<file path="config.mk">
export PLATFORM = asap7
export DESIGN_NAME = n_cobs_decoder_flat
export DESIGN_NICKNAME = d
export VERILOG_FILES = /design/src/rtl/n_cobs_decoder_if.sv /design/src/rtl/n_cobs_decoder.sv /design/src/flat_wrapper.sv
export SDC_FILE = /design/constraint.sdc
export NUM_CORES = 1
export LEC_CHECK = 0
export ABC_AREA = 1
export BUFFER_PORTS_ARGS = -buffer_cell BUFx4_ASAP7_75t_R
export CORE_MARGIN = 1.5
export CORE_UTILIZATION = 60
export CORNER = TC
export DETAILED_ROUTE_END_ITERATION = 8
export GPL_ROUTABILITY_DRIVEN = 0
export PLACE_DENSITY = 0.81
export SETUP_SLACK_MARGIN = 5.0
export SLEW_MARGIN = 20
export SYNTH_ARGS = -nofsm -noshare
export SYNTH_HDL_FRONTEND = slang
export SYNTH_SLANG_ARGS = --single-unit
</file>
<file path="constraint.sdc">
# times in ps, capacitances in fF
create_clock -name clk_i -period 337 [get_ports clk_i]
set_input_delay 33.7 -clock clk_i [delete_from_list [all_inputs] [get_ports clk_i]]
set_output_delay 33.7 -clock clk_i [all_outputs]
set_load 5 [all_outputs]
</file>
<file path="src/rtl/n_cobs_decoder_if.sv">
// Stream bundle between the UART RX path, the COBS decoder and the dispatcher.
// The decoder sits on the slave side; the producer/consumer pair uses master.
interface n_cobs_decoder_if #(
    parameter int LenW = 9
);
    logic [7:0]      rx_data;
    logic            rx_valid;
    logic            rx_ready;
    logic [7:0]      out_data;
    logic            out_valid;
    logic            out_ready;
    logic            out_last;
    logic            out_err;
    logic            frame_done;
    logic [LenW-1:0] frame_len;

    modport slave (
        input  rx_data, rx_valid, out_ready,
        output rx_ready, out_data, out_valid, out_last, out_err,
        output frame_done, frame_len
    );

    modport master (
        output rx_data, rx_valid, out_ready,
        input  rx_ready, out_data, out_valid, out_last, out_err,
        input  frame_done, frame_len
    );
endinterface

</file>
<file path="src/rtl/n_cobs_decoder.sv">
// COBS stream decoder: strips code bytes, restores implicit zeros and
// closes frames on 0x00 with length, error and last-byte reporting.
module n_cobs_decoder #(
    parameter int MaxFrameLen = 256,
    parameter int LenW        = $clog2(MaxFrameLen + 1)
) (
    input  logic          clk_i,
    input  logic          reset_i,
    n_cobs_decoder_if.slave bus
);
    localparam logic [LenW-1:0] LP_MAX = LenW'(MaxFrameLen);

    typedef enum logic [1:0] {
        S_IDLE,
        S_DATA,
        S_CODE,
        S_DRAIN
    } state_t;

    state_t          r_state;
    state_t          w_state_nxt;
    logic [7:0]      r_rem;
    logic            r_pend_zero;
    logic [7:0]      r_hold;
    logic            r_hold_full;
    logic [LenW-1:0] r_count;
    logic [7:0]      r_out_data;
    logic            r_out_valid;
    logic            r_out_last;
    logic            r_out_err;
    logic            r_frame_done;
    logic [LenW-1:0] r_frame_len;

    logic            w_rx_ready;
    logic            w_accept;
    logic            w_push;
    logic [7:0]      w_push_byte;
    logic            w_load_code;
    logic            w_dec;
    logic            w_close;
    logic            w_close_err;

    assign w_rx_ready = !r_out_valid || bus.out_ready;
    assign w_accept   = bus.rx_valid && w_rx_ready;

    assign bus.rx_ready   = w_rx_ready;
    assign bus.out_data   = r_out_data;
    assign bus.out_valid  = r_out_valid;
    assign bus.out_last   = r_out_last;
    assign bus.out_err    = r_out_err;
    assign bus.frame_done = r_frame_done;
    assign bus.frame_len  = r_frame_len;

    always_ff @(posedge clk_i) begin
        if (reset_i) begin
            r_state <= S_IDLE;
        end else begin
            r_state <= w_state_nxt;
        end
    end

    always_comb begin
        w_state_nxt = r_state;
        w_push      = 1'b0;
        w_push_byte = bus.rx_data;
        w_load_code = 1'b0;
        w_dec       = 1'b0;
        w_close     = 1'b0;
        w_close_err = 1'b0;
        if (w_accept) begin
            unique case (r_state)
                S_IDLE: begin
                    if (bus.rx_data != 8'h00) begin
                        w_load_code = 1'b1;
                        w_state_nxt = (bus.rx_data > 8'd1) ? S_DATA : S_CODE;
                    end
                end
                S_DATA: begin
                    if (bus.rx_data == 8'h00) begin
                        w_close     = 1'b1;
                        w_close_err = 1'b1;
                        w_state_nxt = S_IDLE;
                    end else begin
                        w_push = 1'b1;
                        w_dec  = 1'b1;
                        if (r_rem == 8'd1) begin
                            w_state_nxt = S_CODE;
                        end
                    end
                end
                S_CODE: begin
                    if (bus.rx_data == 8'h00) begin
                        w_close     = 1'b1;
                        w_state_nxt = S_IDLE;
                    end else begin
                        w_push      = r_pend_zero;
                        w_push_byte = 8'h00;
                        w_load_code = 1'b1;
                        w_state_nxt = (bus.rx_data > 8'd1) ? S_DATA : S_CODE;
                    end
                end
                S_DRAIN: begin
                    if (bus.rx_data == 8'h00) begin
                        w_state_nxt = S_IDLE;
                    end
                end
                default: w_state_nxt = S_IDLE;
            endcase
        end
        // A push past the limit turns into an error close of what we hold.
        if (w_push && (r_count == LP_MAX)) begin
            w_push      = 1'b0;
            w_load_code = 1'b0;
            w_dec       = 1'b0;
            w_close     = 1'b1;
            w_close_err = 1'b1;
            w_state_nxt = S_DRAIN;
        end
    end

    always_ff @(posedge clk_i) begin
        if (reset_i) begin
            r_rem        <= 8'd0;
            r_pend_zero  <= 1'b0;
            r_hold       <= 8'd0;
            r_hold_full  <= 1'b0;
            r_count      <= '0;
            r_out_data   <= 8'd0;
            r_out_valid  <= 1'b0;
            r_out_last   <= 1'b0;
            r_out_err    <= 1'b0;
            r_frame_done <= 1'b0;
            r_frame_len  <= '0;
        end else begin
            r_frame_done <= 1'b0;
            if (r_out_valid && bus.out_ready) begin
                r_out_valid <= 1'b0;
            end
            if (w_push) begin
                if (r_hold_full) begin
                    r_out_data  <= r_hold;
                    r_out_valid <= 1'b1;
                    r_out_last  <= 1'b0;
                    r_out_err   <= 1'b0;
                end
                r_hold      <= w_push_byte;
                r_hold_full <= 1'b1;
                r_count     <= r_count + LenW'(1);
            end
            if (w_load_code) begin
                r_rem       <= bus.rx_data - 8'd1;
                r_pend_zero <= (bus.rx_data != 8'hFF);
            end
            if (w_dec) begin
                r_rem <= r_rem - 8'd1;
            end
            if (w_close) begin
                if (r_hold_full) begin
                    r_out_data  <= r_hold;
                    r_out_valid <= 1'b1;
                    r_out_last  <= 1'b1;
                    r_out_err   <= w_close_err;
                end
                r_hold_full  <= 1'b0;
                r_pend_zero  <= 1'b0;
                r_count      <= '0;
                r_frame_done <= 1'b1;
                r_frame_len  <= r_count;
            end
        end
    end
endmodule

</file>
<file path="src/flat_wrapper.sv">
// flat-port wrapper written by rule: the top's interface ports become plain ports
module n_cobs_decoder_flat 
#(
    parameter int MaxFrameLen = 256,
    parameter int LenW        = $clog2(MaxFrameLen + 1)
)
  (clk_i, reset_i, bus_rx_data, bus_rx_valid, bus_out_ready, bus_rx_ready, bus_out_data, bus_out_valid, bus_out_last, bus_out_err, bus_frame_done, bus_frame_len);
  n_cobs_decoder_if #(.LenW(LenW)) bus_i ();
  input  logic clk_i;
  input  logic reset_i;
  input wire logic [$bits(bus_i.rx_data)-1:0] bus_rx_data;
  input wire logic [$bits(bus_i.rx_valid)-1:0] bus_rx_valid;
  input wire logic [$bits(bus_i.out_ready)-1:0] bus_out_ready;
  output wire logic [$bits(bus_i.rx_ready)-1:0] bus_rx_ready;
  output wire logic [$bits(bus_i.out_data)-1:0] bus_out_data;
  output wire logic [$bits(bus_i.out_valid)-1:0] bus_out_valid;
  output wire logic [$bits(bus_i.out_last)-1:0] bus_out_last;
  output wire logic [$bits(bus_i.out_err)-1:0] bus_out_err;
  output wire logic [$bits(bus_i.frame_done)-1:0] bus_frame_done;
  output wire logic [$bits(bus_i.frame_len)-1:0] bus_frame_len;
  assign bus_i.rx_data = bus_rx_data;
  assign bus_i.rx_valid = bus_rx_valid;
  assign bus_i.out_ready = bus_out_ready;
  assign bus_rx_ready = bus_i.rx_ready;
  assign bus_out_data = bus_i.out_data;
  assign bus_out_valid = bus_i.out_valid;
  assign bus_out_last = bus_i.out_last;
  assign bus_out_err = bus_i.out_err;
  assign bus_frame_done = bus_i.frame_done;
  assign bus_frame_len = bus_i.frame_len;
  n_cobs_decoder #(.MaxFrameLen(MaxFrameLen), .LenW(LenW)) u_core (.clk_i(clk_i), .reset_i(reset_i), .bus(bus_i));
endmodule
</file>
* Word-level counts from Yosys, hierarchy flattened
Index checks and enable logic that the tools add are counted.
** Storage, ports and cells
- Register bits :: 50
- Logic and storage cells :: 89
- Input port bits :: 12
** Operators by class
- Mux-type cells :: 51
- Add/subtract/negate cells :: 3
- Magnitude comparators :: 1
- Reductions and logical operators :: 13
- Equal/unequal tests :: 9
** Operator list (count)
- 8-bit two-way mux :: 9
- 1-bit two-way mux :: 31
- 2-bit two-way mux :: 8
- 8-bit by 1-bit subtractor with 8-bit output (second input constant) :: 2
- 9-bit by 1-bit adder with 9-bit output (second input constant) :: 1
- 9-bit == test (second input constant) :: 1
- 8-bit by 1-bit == test with 1-bit output (second input constant) :: 1
- 8-bit by 1-bit > comparator with 1-bit output (second input constant) :: 1
- 8-bit zero test :: 1
- 8-bit != test (second input constant) :: 1
- 2-bit one-hot mux with 4 select lines :: 1
- 8-bit nonzero test :: 1
- 3-bit by 1-bit != test with 1-bit output (second input constant) :: 2
- 2-bit == test (second input constant) :: 2
- 4-bit by 1-bit != test with 1-bit output (second input constant) :: 1
- 1-bit one-hot mux with 2 select lines :: 2
- 4-bit AND reduction :: 1
- 2-bit nonzero test :: 2
- 2-bit OR reduction :: 2
- 1-bit logical AND :: 3
- 2-bit by 1-bit == test with 1-bit output (second input constant) :: 1
- 2-bit zero test :: 1
- 1-bit zero test :: 1
- 1-bit logical OR :: 1

* Logic depth before layout (Yosys ltp)
Gate-level depths: netlist of the first run.
- Word-level depth :: 9
- Gate-level depth with buffers :: 10

* Worst setup path after synthesis of the first run
Ideal clock, no wire load.
- Kind :: register -> register
- Start point :: reg u_core.r_state[1]
- End point :: reg u_core.r_rem[3]
- Stages on the path, launching flop included :: 10
- Period minus slack after synthesis :: 319.3 ps
- Data arrival time :: 298.7 ps
- Path slack :: 17.7 ps
- Path buffers :: 0
- Setup time :: 20.6 ps
- Data required time :: 316.4 ps
- Cells stage by stage :: DFFHQNx1 > INVx2 > NOR2x1 > NAND2x1 > AOI21x1 > NAND2x2 > INVx6 > AOI21x1 > NOR2x1 > NOR2x2
** Between the ends
- Word-level cells in the longest chain between the ends :: 6
- Elaborated cells between the ends (all ways) :: 14
** Ends and longest elaborated chain
- start: declaration :: RTL line n_cobs_decoder.sv:20 : state_t r_state;
- start signal: assignment :: RTL line n_cobs_decoder.sv:58 : r_state <= w_state_nxt;
- 2-bit == test or 2-bit by 1-bit == test with 1-bit output (tied branches) :: RTL line n_cobs_decoder.sv:71 : unique case (r_state)
- 1-bit one-hot mux with 2 select lines :: RTL line n_cobs_decoder.sv:71
- 1-bit two-way mux :: RTL line n_cobs_decoder.sv:70 : if (w_accept) begin
- 1-bit logical AND :: RTL line n_cobs_decoder.sv:111 : if (w_push && (r_count == LP_MAX)) begin
- 1-bit two-way mux :: RTL line n_cobs_decoder.sv:111
- 8-bit two-way mux or 2-bit nonzero test (tied branches)
- end signal: assignment :: RTL line n_cobs_decoder.sv:151 : r_rem <= bus.rx_data - 8'd1;
- end signal: assignment :: RTL line n_cobs_decoder.sv:155 : r_rem <= r_rem - 8'd1;
- end: declaration :: RTL line n_cobs_decoder.sv:22 : logic [7:0] r_rem;
Several ways; a longest one is shown, not always the timed one.
A chain may end at the register's enable or synchronous reset.

* Worst setup path after layout of the first run
- Start point :: reg u_core.r_count[8]
- End point :: reg u_core.r_out_last, in the netlist u_core.bus.out_last
** Between the ends
- Word-level cells in the longest chain between the ends :: 6
- Elaborated cells between the ends (all ways) :: 7
** Ends and longest elaborated chain
- start: declaration :: RTL line n_cobs_decoder.sv:26 : logic [LenW-1:0] r_count;
- start signal: assignment :: RTL line n_cobs_decoder.sv:148 : r_count <= r_count + LenW'(1);
- 9-bit == test * :: RTL line n_cobs_decoder.sv:111
- 1-bit logical AND * :: RTL line n_cobs_decoder.sv:111
- 1-bit two-way mux :: RTL line n_cobs_decoder.sv:111
- 1-bit two-way mux :: RTL line n_cobs_decoder.sv:139 : if (w_push) begin
- 1-bit two-way mux :: RTL line n_cobs_decoder.sv:158 : if (r_hold_full) begin
- 1-bit two-way mux * :: RTL line n_cobs_decoder.sv:157 : if (w_close) begin
- end signal: assignment :: RTL line n_cobs_decoder.sv:130 : r_out_last <= 1'b0;
- end signal: assignment :: RTL line n_cobs_decoder.sv:143 : r_out_last <= 1'b0;
- end signal: assignment :: RTL line n_cobs_decoder.sv:161 : r_out_last <= 1'b1;
- end: declaration :: RTL line n_cobs_decoder.sv:29 : logic r_out_last;
Every way passes the cells marked *; elsewhere a longest branch is shown, timed or not.

==> impl_results.md, run 1 <==
* Syn Inst Count at 381
* Worst Path Max Fanout at 10
* Crit path largest cell delay at 74 ps
* Synth cell types at 28
* DP Worst Slack at 14.70 ps
* Leak pwr at 48.66 nW
* Core area at 72.77 sq um
* Max VDD drop at 2.726 mV
* Placed cell area at 50.93 sq um
* Post-layout min period at 307.9 ps
* Worst skew pair latency at 58 ps
* CTS tree: built
* DR WL/cell at 1.574 um
* Dpl hpwl at 604 um
* Drt via density at 6.350
* First-pass GRT wire length at 1.301 mm
* Vias in the first global route at 2,880
* Largest net degree at the start of global routing at 26
* Routed wl M3 at 340 um
* Overall global routing resource usage at 0.07059
* Routed Antenna Nets at 0
* Setup TNS at 0 ps
* Post_cts resized at 0
* Max stage delay cell, worst path: DFFHQNx1
* Mapped Area at 45.56 sq um
* M3 Usage GRT at 0.1323
* Peak Freq at 3248 MHz
* Commonest non-fill, non-tap cells in the layout: INVx1, NAND2x1, DFFHQNx1, AOI21x1, BUFx4
* M4 global-route usage at 0.01607
* Register bit count reported by yosys at 50
* Vias at 3,099
* Max-cap violation count at 0
* Clock Tree Buf Depth at 2
* Critical path startpoint category: flop
* Die W at 11.71 um
* Async SR Flop Fraction at 0
* Setup slack after layout at 29.08 ps
* First-pass DRT Iterations at 2
* Die Area at 137.2 sq um
* DR DRC count at 0
* Relative slew margins at 0.6486
* Initial DRC Count at 40
* Worst path cell trace: INVx1 > AND3x1 > NAND3x2 > NAND2x1 > INVx1 > AO21x1 > AOI21x1
* Initial core utilization at 0.6261
* Hold Crit Class: primary input to flop
* Die span in y at 11.71 um
* Commonest non-fill, non-tap cell in the layout: INVx1
* CP Data Arrival Time at 351 ps
* Io pins at 34
* Most used DFF post-synth: DFFHQNx1
* Share of cells above drive strength 1 at 0.2723
* RSZ-0062 raised after global routing: no
* Final setup fails at 0
* Mean Syn Cell Area at 0.1196 sq um
* Cell mode on critical path: INVx1
* Post-Layout Inst Area at 52.25 sq um
* Filler instances at 395
* DR WL M4 at 59 um
* Synth Warn # at 1
* CTS H-Tree Depth at 2
* GRT Max-Usage Layer: M2
* Final period utilization at 0.9137
* Row Count at 31
* Mapped Nets at 393
* Max-slew violations at 0
* Status: finished, final reports clean
* Register area share after synthesis at 0.3200
* TritonCTS Sinks at 50
* Port buffer count at 33
* Clock Tree Root: BUFx2
* Clock skew at 5.622 ps
* Classification of the worst setup path: flop to flop
* Hold_buf cts at 0
* Number of buffers created by CTS at 5
* Endpoints failing hold at 0
* N_diodes at 0
* Global Route M2 Usage at 0.1740
* Clk slew on worst S/H paths at 47 ps
* WL M2 at 334 um
* Final nets at 437
* Worst EP required at 380 ps
* Post-Route WL at 768 um
* Setup crit end kind: flop
* Synthesis-to-layout area growth at 14.69%
* Power Density at 7655 nW/um^2
* Grt total ovfl at 0
* Slew of the pin with the lowest slew margin at 112.4 ps
[state kept, by name (all words and copies together) (netlist names)]
name,count
u_core.bus.out_data,8
u_core.bus.frame_done,1
u_core.bus.frame_len,9
u_core.r_count,9
u_core.r_hold,8
u_core.r_pend_zero,1
u_core.r_state,2
u_core.r_hold_full,1
u_core.bus.out_valid,1
u_core.bus.out_err,1
u_core.r_rem,8
u_core.bus.out_last,1
[worst paths after layout]
| check | slack, ps | end | depth (start not counted) | startpoint |
|---|---|---|---|---|
| setup / recovery | 29 | u_core.bus.out_last | 7 | u_core.r_count[8] |
| hold / removal | 7 | u_core.bus.out_valid | 3 | bus_out_ready |
| setup reg to reg | 29 | u_core.bus.out_last | 7 | u_core.r_count[8] |
| hold reg to reg | 63 | u_core.r_hold_full | 1 | u_core.r_hold_full |
[layout make-up]
class,instances,area [sq um],share of cell area
multi-input cells,257,27.13,0.5193
flip-flops and latches,50,14.58,0.2790
repair buffers,51,5.059,0.09682
inverters,60,2.726,0.05218
well taps,62,1.808,0.03460
clock buffers,7,0.8748,0.01674
clock inverters,1,0.07290,0.001395
[per-layer routing]
layer | part of all wire | vias to the layer above
M3 | 0.44 | 130
M5 | 0.043 | 0
M7 | 0 | -
M2 | 0.43 | 1641
M1 | - | 1299
M4 | 0.077 | 29
M6 | 0 | 0
[critical path: cells and delay by family, from the launching register on]
family                 cells  cell delay, ps
and+or+nand+nor            3             110
DFF                        1              74
buffers and inverters      2              63
AOI/OAI and AO/OA          2              44
[kinds of logic after synthesis]
kind of cell / count (synthesis) / share of synthesized area
AND/OR/NAND/NOR: 138 / 0.2966
AO/OA/AOI/OAI: 104 / 0.2461
buffers and inverters: 74 / 0.08448
flip-flops: 50 / 0.3200
XOR/XNOR: 15 / 0.05280
[power breakdown]
part / internal (mW) / switching [mW]
logic: 0.0433 / 0.0570
registers: 0.186 / 0.00751
clock network: 0.0487 / 0.0578
[Yosys cell counts, types with 2 or more instances]
| library cell | number | area, sq um |
|---|---|---|
| BUFx2 | 11 | 0.8019 |
| DFFHQNx1 | 50 | 14.58 |
| NOR2x1 | 28 | 2.449 |
| BUFx3 | 2 | 0.1750 |
| XOR2x2 | 12 | 1.925 |
| XNOR2x2 | 3 | 0.4811 |
| AO21x1 | 25 | 2.187 |
| AND3x1 | 18 | 1.575 |
| AND4x1 | 5 | 0.5103 |
| NAND2x2 | 5 | 0.7290 |
| OA21x2 | 14 | 1.429 |
| OR3x1 | 3 | 0.2624 |
| AND2x2 | 11 | 0.9623 |
| INVx2 | 2 | 0.1166 |
| NOR2x2 | 6 | 0.8748 |
| NAND2x1 | 54 | 4.724 |
| NOR3x1 | 3 | 0.4811 |
| OAI21x1 | 22 | 2.566 |
| INVx1 | 57 | 2.493 |
| AOI21x1 | 42 | 4.899 |
[through the flow]
step                      power (mW)  hold WS, ps  utilization  instances
final                         0.4000        7.014       0.7181        488
after global routing          0.4123        4.804       0.7181        488
after CTS                     0.3988        5.997       0.7129        485
after detailed placement      0.2984        63.57       0.6999        477
after global placement        0.2982        63.11       0.6999        477
after floorplan               0.2831        52.58            -        381
[what timing repair did]
action	CTS	global route
endpoints found under the hold margin	0	0
endpoints found under the setup margin	0	8
setup buffers	0	3
Note: power is estimated with default switching activity, not from simulation.
==> run 2: changes to the inputs <==
CORE_UTILIZATION = 50   (was 60)
PLACE_DENSITY = 0.7   (was 0.81)
==> run 2 against run 1 <==
Via count down 1.8%. Clock skew up 0.50 ps. Non-clock buffer count up 2. Global-route usage down 0.58 points. Combinational power about the same. Critical path type unchanged. Largest cell class unchanged. Largest power group unchanged.
==> impl_results.md, run 2 (same netlist as run 1, synthesis figures left out) <==
* Die span in y at 12.55 um (+7.1%)
* Post-layout min period at 316.4 ps (+8.517 ps)
* Filler instances at 497 (+26%)
* Dpl hpwl at 633.6 um (+4.9%)
* Max-slew violations at 0 (unchanged)
* Leak pwr at 48.64 nW (about the same)
* Max-cap violation count at 0 (unchanged)
* Setup slack after layout at 20.57 ps (-8.517 ps)
* RSZ-0062 raised after global routing: no
* Final nets at 439 (+0.46%)
* DR WL/cell at 1.631 um (+3.6%)
* Design Power at 380.8 uW (-4.8%)
* CP Data Arrival Time at 361 ps (+10 ps)
* Synthesis-to-layout area growth at 14.98%
* Grt total ovfl at 0 (unchanged)
* Commonest non-fill, non-tap cells in the layout: INVx1, NAND2x1, DFFHQNx1, AOI21x1, BUFx4
* First-pass GRT wire length at 1.387 mm (+6.6%)
* TritonCTS Sinks at 50 (unchanged)
* CTS H-Tree Depth at 2 (unchanged)
* Die Area at 157.4 sq um (+15%)
* First-pass DRT Iterations at 2 (unchanged)
* Endpoints failing hold at 0 (unchanged)
* Hold Crit Class: primary input to flop
* Clk slew on worst S/H paths at 50 ps (+3 ps)
* Share of cells above drive strength 1 at 0.2757 (+0.003400)
* Clock skew at 6.127 ps (+0.5047 ps)
* Worst EP required at 381 ps (about the same)
* Io pins at 34 (unchanged)
* Relative slew margins at 0.6442 (-0.004391)
* N_diodes at 0 (unchanged)
* Overall global routing resource usage at 0.06478 (-0.005811)
* Setup TNS at 0 ps (unchanged)
* Status: finished, final reports clean
* Commonest non-fill, non-tap cell in the layout: INVx1
* DP Worst Slack at 16.19 ps (+1.489 ps)
* Post-Route WL at 809 um (+5.3%)
* Worst Path Max Fanout at 9 (-1)
* Final Hold Slack at 11.55 ps (+4.541 ps)
* Core area at 87.25 sq um (+20%)
* Power Density at 7269 nW/um^2 (-5.0%)
* Setup crit end kind: flop
* Classification of the worst setup path: flop to flop
* Final period utilization at 0.9390 (+0.02527)
* Routed Antenna Nets at 0 (unchanged)
* CTS tree: built
* Slew of the pin with the lowest slew margin at 113.8 ps (+1.405 ps)
* Vias at 3,044 (-1.8%)
* Port buffer count at 33 (unchanged)
* Initial DRC Count at 89 (+120%)
* Critical path startpoint category: flop
* Die W at 12.55 um (+7.1%)
* Drt via density at 6.137 (-3.4%)
* Clock Tree Buf Depth at 2 (unchanged)
* Row Count at 34 (+9.7%)
* Worst skew pair latency at 60 ps (+2 ps)
* Peak Freq at 3160 MHz (-2.7%)
* Final Util at 0.6004 (-0.1177)
* DR DRC count at 0 (unchanged)
* Initial core utilization at 0.5222 (-0.1039)
* Clock Tree Root: BUFx2
* Post_cts resized at 0 (unchanged)
* Final setup fails at 0 (unchanged)
* Number of buffers created by CTS at 5 (unchanged)
* Vias in the first global route at 3,051 (+5.9%)
* Largest net degree at the start of global routing at 26 (unchanged)
* Max VDD drop at 2.101 mV (-23%)
[run 2: changes by cell type in the layout (fill, tap and decap cells not counted), sizes merged]
cell / delta
BUF: +1
INV: +1
[run 2: final cells by class]
type	instances	area (sq um)	share of cell area
clock buffers	6	0.4811	0.009185
well taps	68	1.983	0.03785
inverters	60	2.726	0.05205
clock inverters	2	0.2041	0.003896
flip-flops and latches	50	14.58	0.2783
multi-input cells	257	27.13	0.5180
repair buffers	53	5.278	0.1008
[run 2: routing by layer]
layer / wire [um] / share of wire / global-route usage
M3: 407 / 0.50 / 0.1360
M4: 57 / 0.070 / 0.02245
M2: 329 / 0.41 / 0.1422
M7: 0 / 0 / 0
M6: 0 / 0 / 0
M5: 13 / 0.016 / 0.01166
[run 2: power breakdown]
group | switching, mW | leakage [nW] | internal (mW)
registers | 0.00811 | 11.1 | 0.186
clock network | 0.0622 | 0.733 | 0.0248
logic | 0.0564 | 36.9 | 0.0437
[run 2: critical path: stages (launching register included)]
cell	delay, ps
DFFHQNx1	79
INVx2	23
NOR2x1	22
OAI21x1	27
NOR2x2	30
NAND2x2	23
AND2x2	30
BUFx3	33
NAND2x1	15
AOI21x1	13
[run 2: final timing paths]
check,startpoint,end,slack (ps),cells after the start
worst max-delay path,u_core.r_state[1],u_core.bus.frame_len[3],21,9
worst min-delay path,bus_rx_data[6],u_core.r_hold[6],12,3
worst max register to register,u_core.r_state[1],u_core.bus.frame_len[3],21,9
worst min register to register,u_core.r_hold_full,u_core.r_hold_full,65,1
[run 2: through the flow]
stage	instances	cell area [sq um]
floorplan	381	45.56
global placement	485	51.39
detailed placement	485	51.39
CTS	493	52.08
global route	496	52.39
finish	496	52.39
[run 2: what timing repair did]
action | in CTS | in global routing
hold buffers | 0 | 1
endpoints found under the setup margin | 0 | 4
hold endpoints to repair | 0 | 1
setup buffers | 0 | 2
==> run 3: changes to the inputs <==
CELL_PAD_IN_SITES_DETAIL_PLACEMENT = 1   (was default)
CELL_PAD_IN_SITES_GLOBAL_PLACEMENT = 2   (was default)
CORE_UTILIZATION = 38   (was 50)
PLACE_DENSITY = 0.8   (was 0.7)
==> run 3 against run 2 <==
Fmax up 0.14%. Sequential share of layout area is essentially flat. Non-clock buffer count fell by 3. First-iteration DRC count decreased by 36%. Flip-flop and latch count is the same. Clock power rose by 3.1%. Sequential power hardly changed. Cell count increased by 1.6%. Final area about the same. Routed wire length rose by 10%. Register-to-register slack hardly changed.
==> impl_results.md, run 3 (same netlist as run 1, synthesis figures left out) <==
* RSZ-0062 raised after global routing: no
* Final setup fails at 0 (unchanged)
* Relative slew margins at 0.5178 (-0.1265)
* Leak pwr at 48.36 nW (-0.58%)
* Clock Tree Buf Depth at 2 (unchanged)
* Worst reg2reg setup slack at 21 ps (about the same)
* Filler instances at 784 (+58%)
* CTS tree: built
* Status: finished, final reports clean
* Largest net degree at the start of global routing at 26 (unchanged)
* Setup TNS at 0 ps (unchanged)
* Critical R2R Capture: u_core.r_rem[2]
* DR DRC count at 0 (unchanged)
* Commonest non-fill, non-tap cells in the layout: INVx1, NAND2x1, DFFHQNx1, AOI21x1, BUFx4
* Die span in y at 13.95 um (+11%)
* Post-layout min period at 316.0 ps (-0.4516 ps)
* Vias in the first global route at 3,037 (-0.46%)
* Power Density at 7291 nW/um^2 (+0.30%)
* Commonest non-fill, non-tap cell in the layout: INVx1
* DR WL M4 at 37 um (-35%)
* Design Power at 381.8 uW (+0.27%)
* Post-CTS Setup Bufs at 0 (unchanged)
* Initial core utilization at 0.3868 (-0.1355)
* Post_cts resized at 0 (unchanged)
* Io pins at 34 (unchanged)
* Worst skew pair latency at 59 ps (about the same)
* Routed wl M3 at 444 um (+9.1%)
* Peak Freq at 3165 MHz (+0.14%)
* Slew of the pin with the lowest slew margin at 154.3 ps (+40.46 ps)
* Die Area at 194.6 sq um (+24%)
* Top Layer Used: M5
* Cells on worst reg2reg path at 9 (unchanged)
* Endpoints failing hold at 0 (unchanged)
* Die W at 13.95 um (+11%)
* Classification of the worst setup path: flop to flop
* Drt via density at 6.032 (-1.7%)
* Final period utilization at 0.9376 (-0.001340)
* CP Data Arrival Time at 361 ps (about the same)
* Number of buffers created by CTS at 5 (unchanged)
* Max-slew violations at 0 (unchanged)
* Hold depth at 3 (unchanged)
* Clock Tree Root: BUFx4
* R2R Path Start: u_core.r_state[1]
* Port buffer count at 33 (unchanged)
* Critical path startpoint category: flop
* Setup crit end kind: flop
* Share of cells above drive strength 1 at 0.2689 (-0.006833)
* CTS H-Tree Depth at 2 (unchanged)
* Initial DRC Count at 57 (-36%)
* DR WL/cell at 1.768 um (+8.4%)
* Row Count at 40 (+18%)
* Post-Route WL at 891 um (+10%)
* TritonCTS Sinks at 50 (unchanged)
* Clock skew at 3.700 ps (-2.426 ps)
* Vias at 3,040 (-0.13%)
* Synthesis-to-layout area growth at 14.95% (about the same)
* Hold_sp: bus_out_ready
* Worst Path Max Fanout at 8 (-1)
* Grt total ovfl at 0 (unchanged)
* Final Hold Slack at 13.54 ps (+1.983 ps)
* WL M2 at 395 um (+20%)
* Clk slew on worst S/H paths at 29 ps (-21 ps)
* First-pass GRT wire length at 1.487 mm (+7.2%)
* Overall global routing resource usage at 0.05796 (-0.006821)
* Core area at 117.8 sq um (+35%)
* Worst EP required at 382 ps (about the same)
* Final nets at 436 (-0.68%)
* Worst Hold End: u_core.bus.out_valid
* N_diodes at 0 (unchanged)
* Hold_buf cts at 0 (unchanged)
* Routed Antenna Nets at 0 (unchanged)
* First-pass DRT Iterations at 2 (unchanged)
* Max VDD drop at 3.295 mV (+57%)
* Dpl hpwl at 717.3 um (+13%)
* Hold Crit Class: primary input to flop
* Max-cap violation count at 0 (unchanged)
-- run 3: cell types whose count changed in the layout (fill, tap and decap cells not counted) --
cell    previous run  this run
BUFx6f             3         1
BUFx4             33        38
BUFx2              6         0
BUFx4f             1         0
INVx5              2         1
INVx3              0         1
-- run 3: layout make-up --
cell class,instances,area [sq um],area share
well taps,80,2.333,0.04454
multi-input cells,257,27.13,0.5181
repair buffers,50,4.913,0.09382
clock buffers,5,0.5103,0.009744
flip-flops and latches,50,14.58,0.2784
inverters,60,2.726,0.05206
clock inverters,2,0.1750,0.003341
-- run 3: worst max-delay path by stage --
| stage | from | endpoint | depth (start not counted) |
|---|---|---|---|
| 3_5_place_dp | bus_rx_data[1] | u_core.r_rem[4] | 10 |
| 2_1_floorplan | u_core.r_state[1] | u_core.r_rem[3] | 9 |
| 5_1_grt | u_core.r_state[1] | u_core.r_rem[1] | 9 |
| 3_3_place_gp | bus_rx_data[1] | u_core.r_rem[3] | 10 |
| 6_report | u_core.r_state[1] | u_core.r_rem[2] | 9 |
| 4_1_cts | u_core.r_state[1] | u_core.r_rem[2] | 9 |
-- run 3: power by group --
group | switching (mW) | internal (mW) | total [mW]
Combinational | 0.0573 | 0.0412 | 0.0985
Sequential | 0.00752 | 0.186 | 0.194
Clock | 0.0593 | 0.0304 | 0.0897
-- run 3: critical path: stages (launching register included) --
cell      delay, ps
DFFHQNx1         62
INVx2            19
NOR2x1           22
OAI21x1          27
INVx1            15
NAND2x1          32
NOR2x1           29
OAI21x1          54
OAI21x1          25
AOI21x1          15
-- run 3: stage by stage --
stage | cell area [sq um] | utilization | setup WS [ps] | instances
5_1_grt | 52.37 | 0.4446 | 6.961 | 504
2_1_floorplan | 45.56 | - | 17.70 | 381
3_5_place_dp | 51.69 | 0.4387 | 20.72 | 497
6_report | 52.37 | 0.4446 | 21.02 | 504
3_3_place_gp | 51.69 | 0.4387 | 24.02 | 497
4_1_cts | 52.37 | 0.4446 | 19.75 | 504
-- run 3: per-layer routing --
metal,vias up,global-route usage
M1,1296,-
M2,1662,0.1324
M3,63,0.1204
M4,19,0.01679
M5,0,0.01039
M6,0,0
M7,-,0
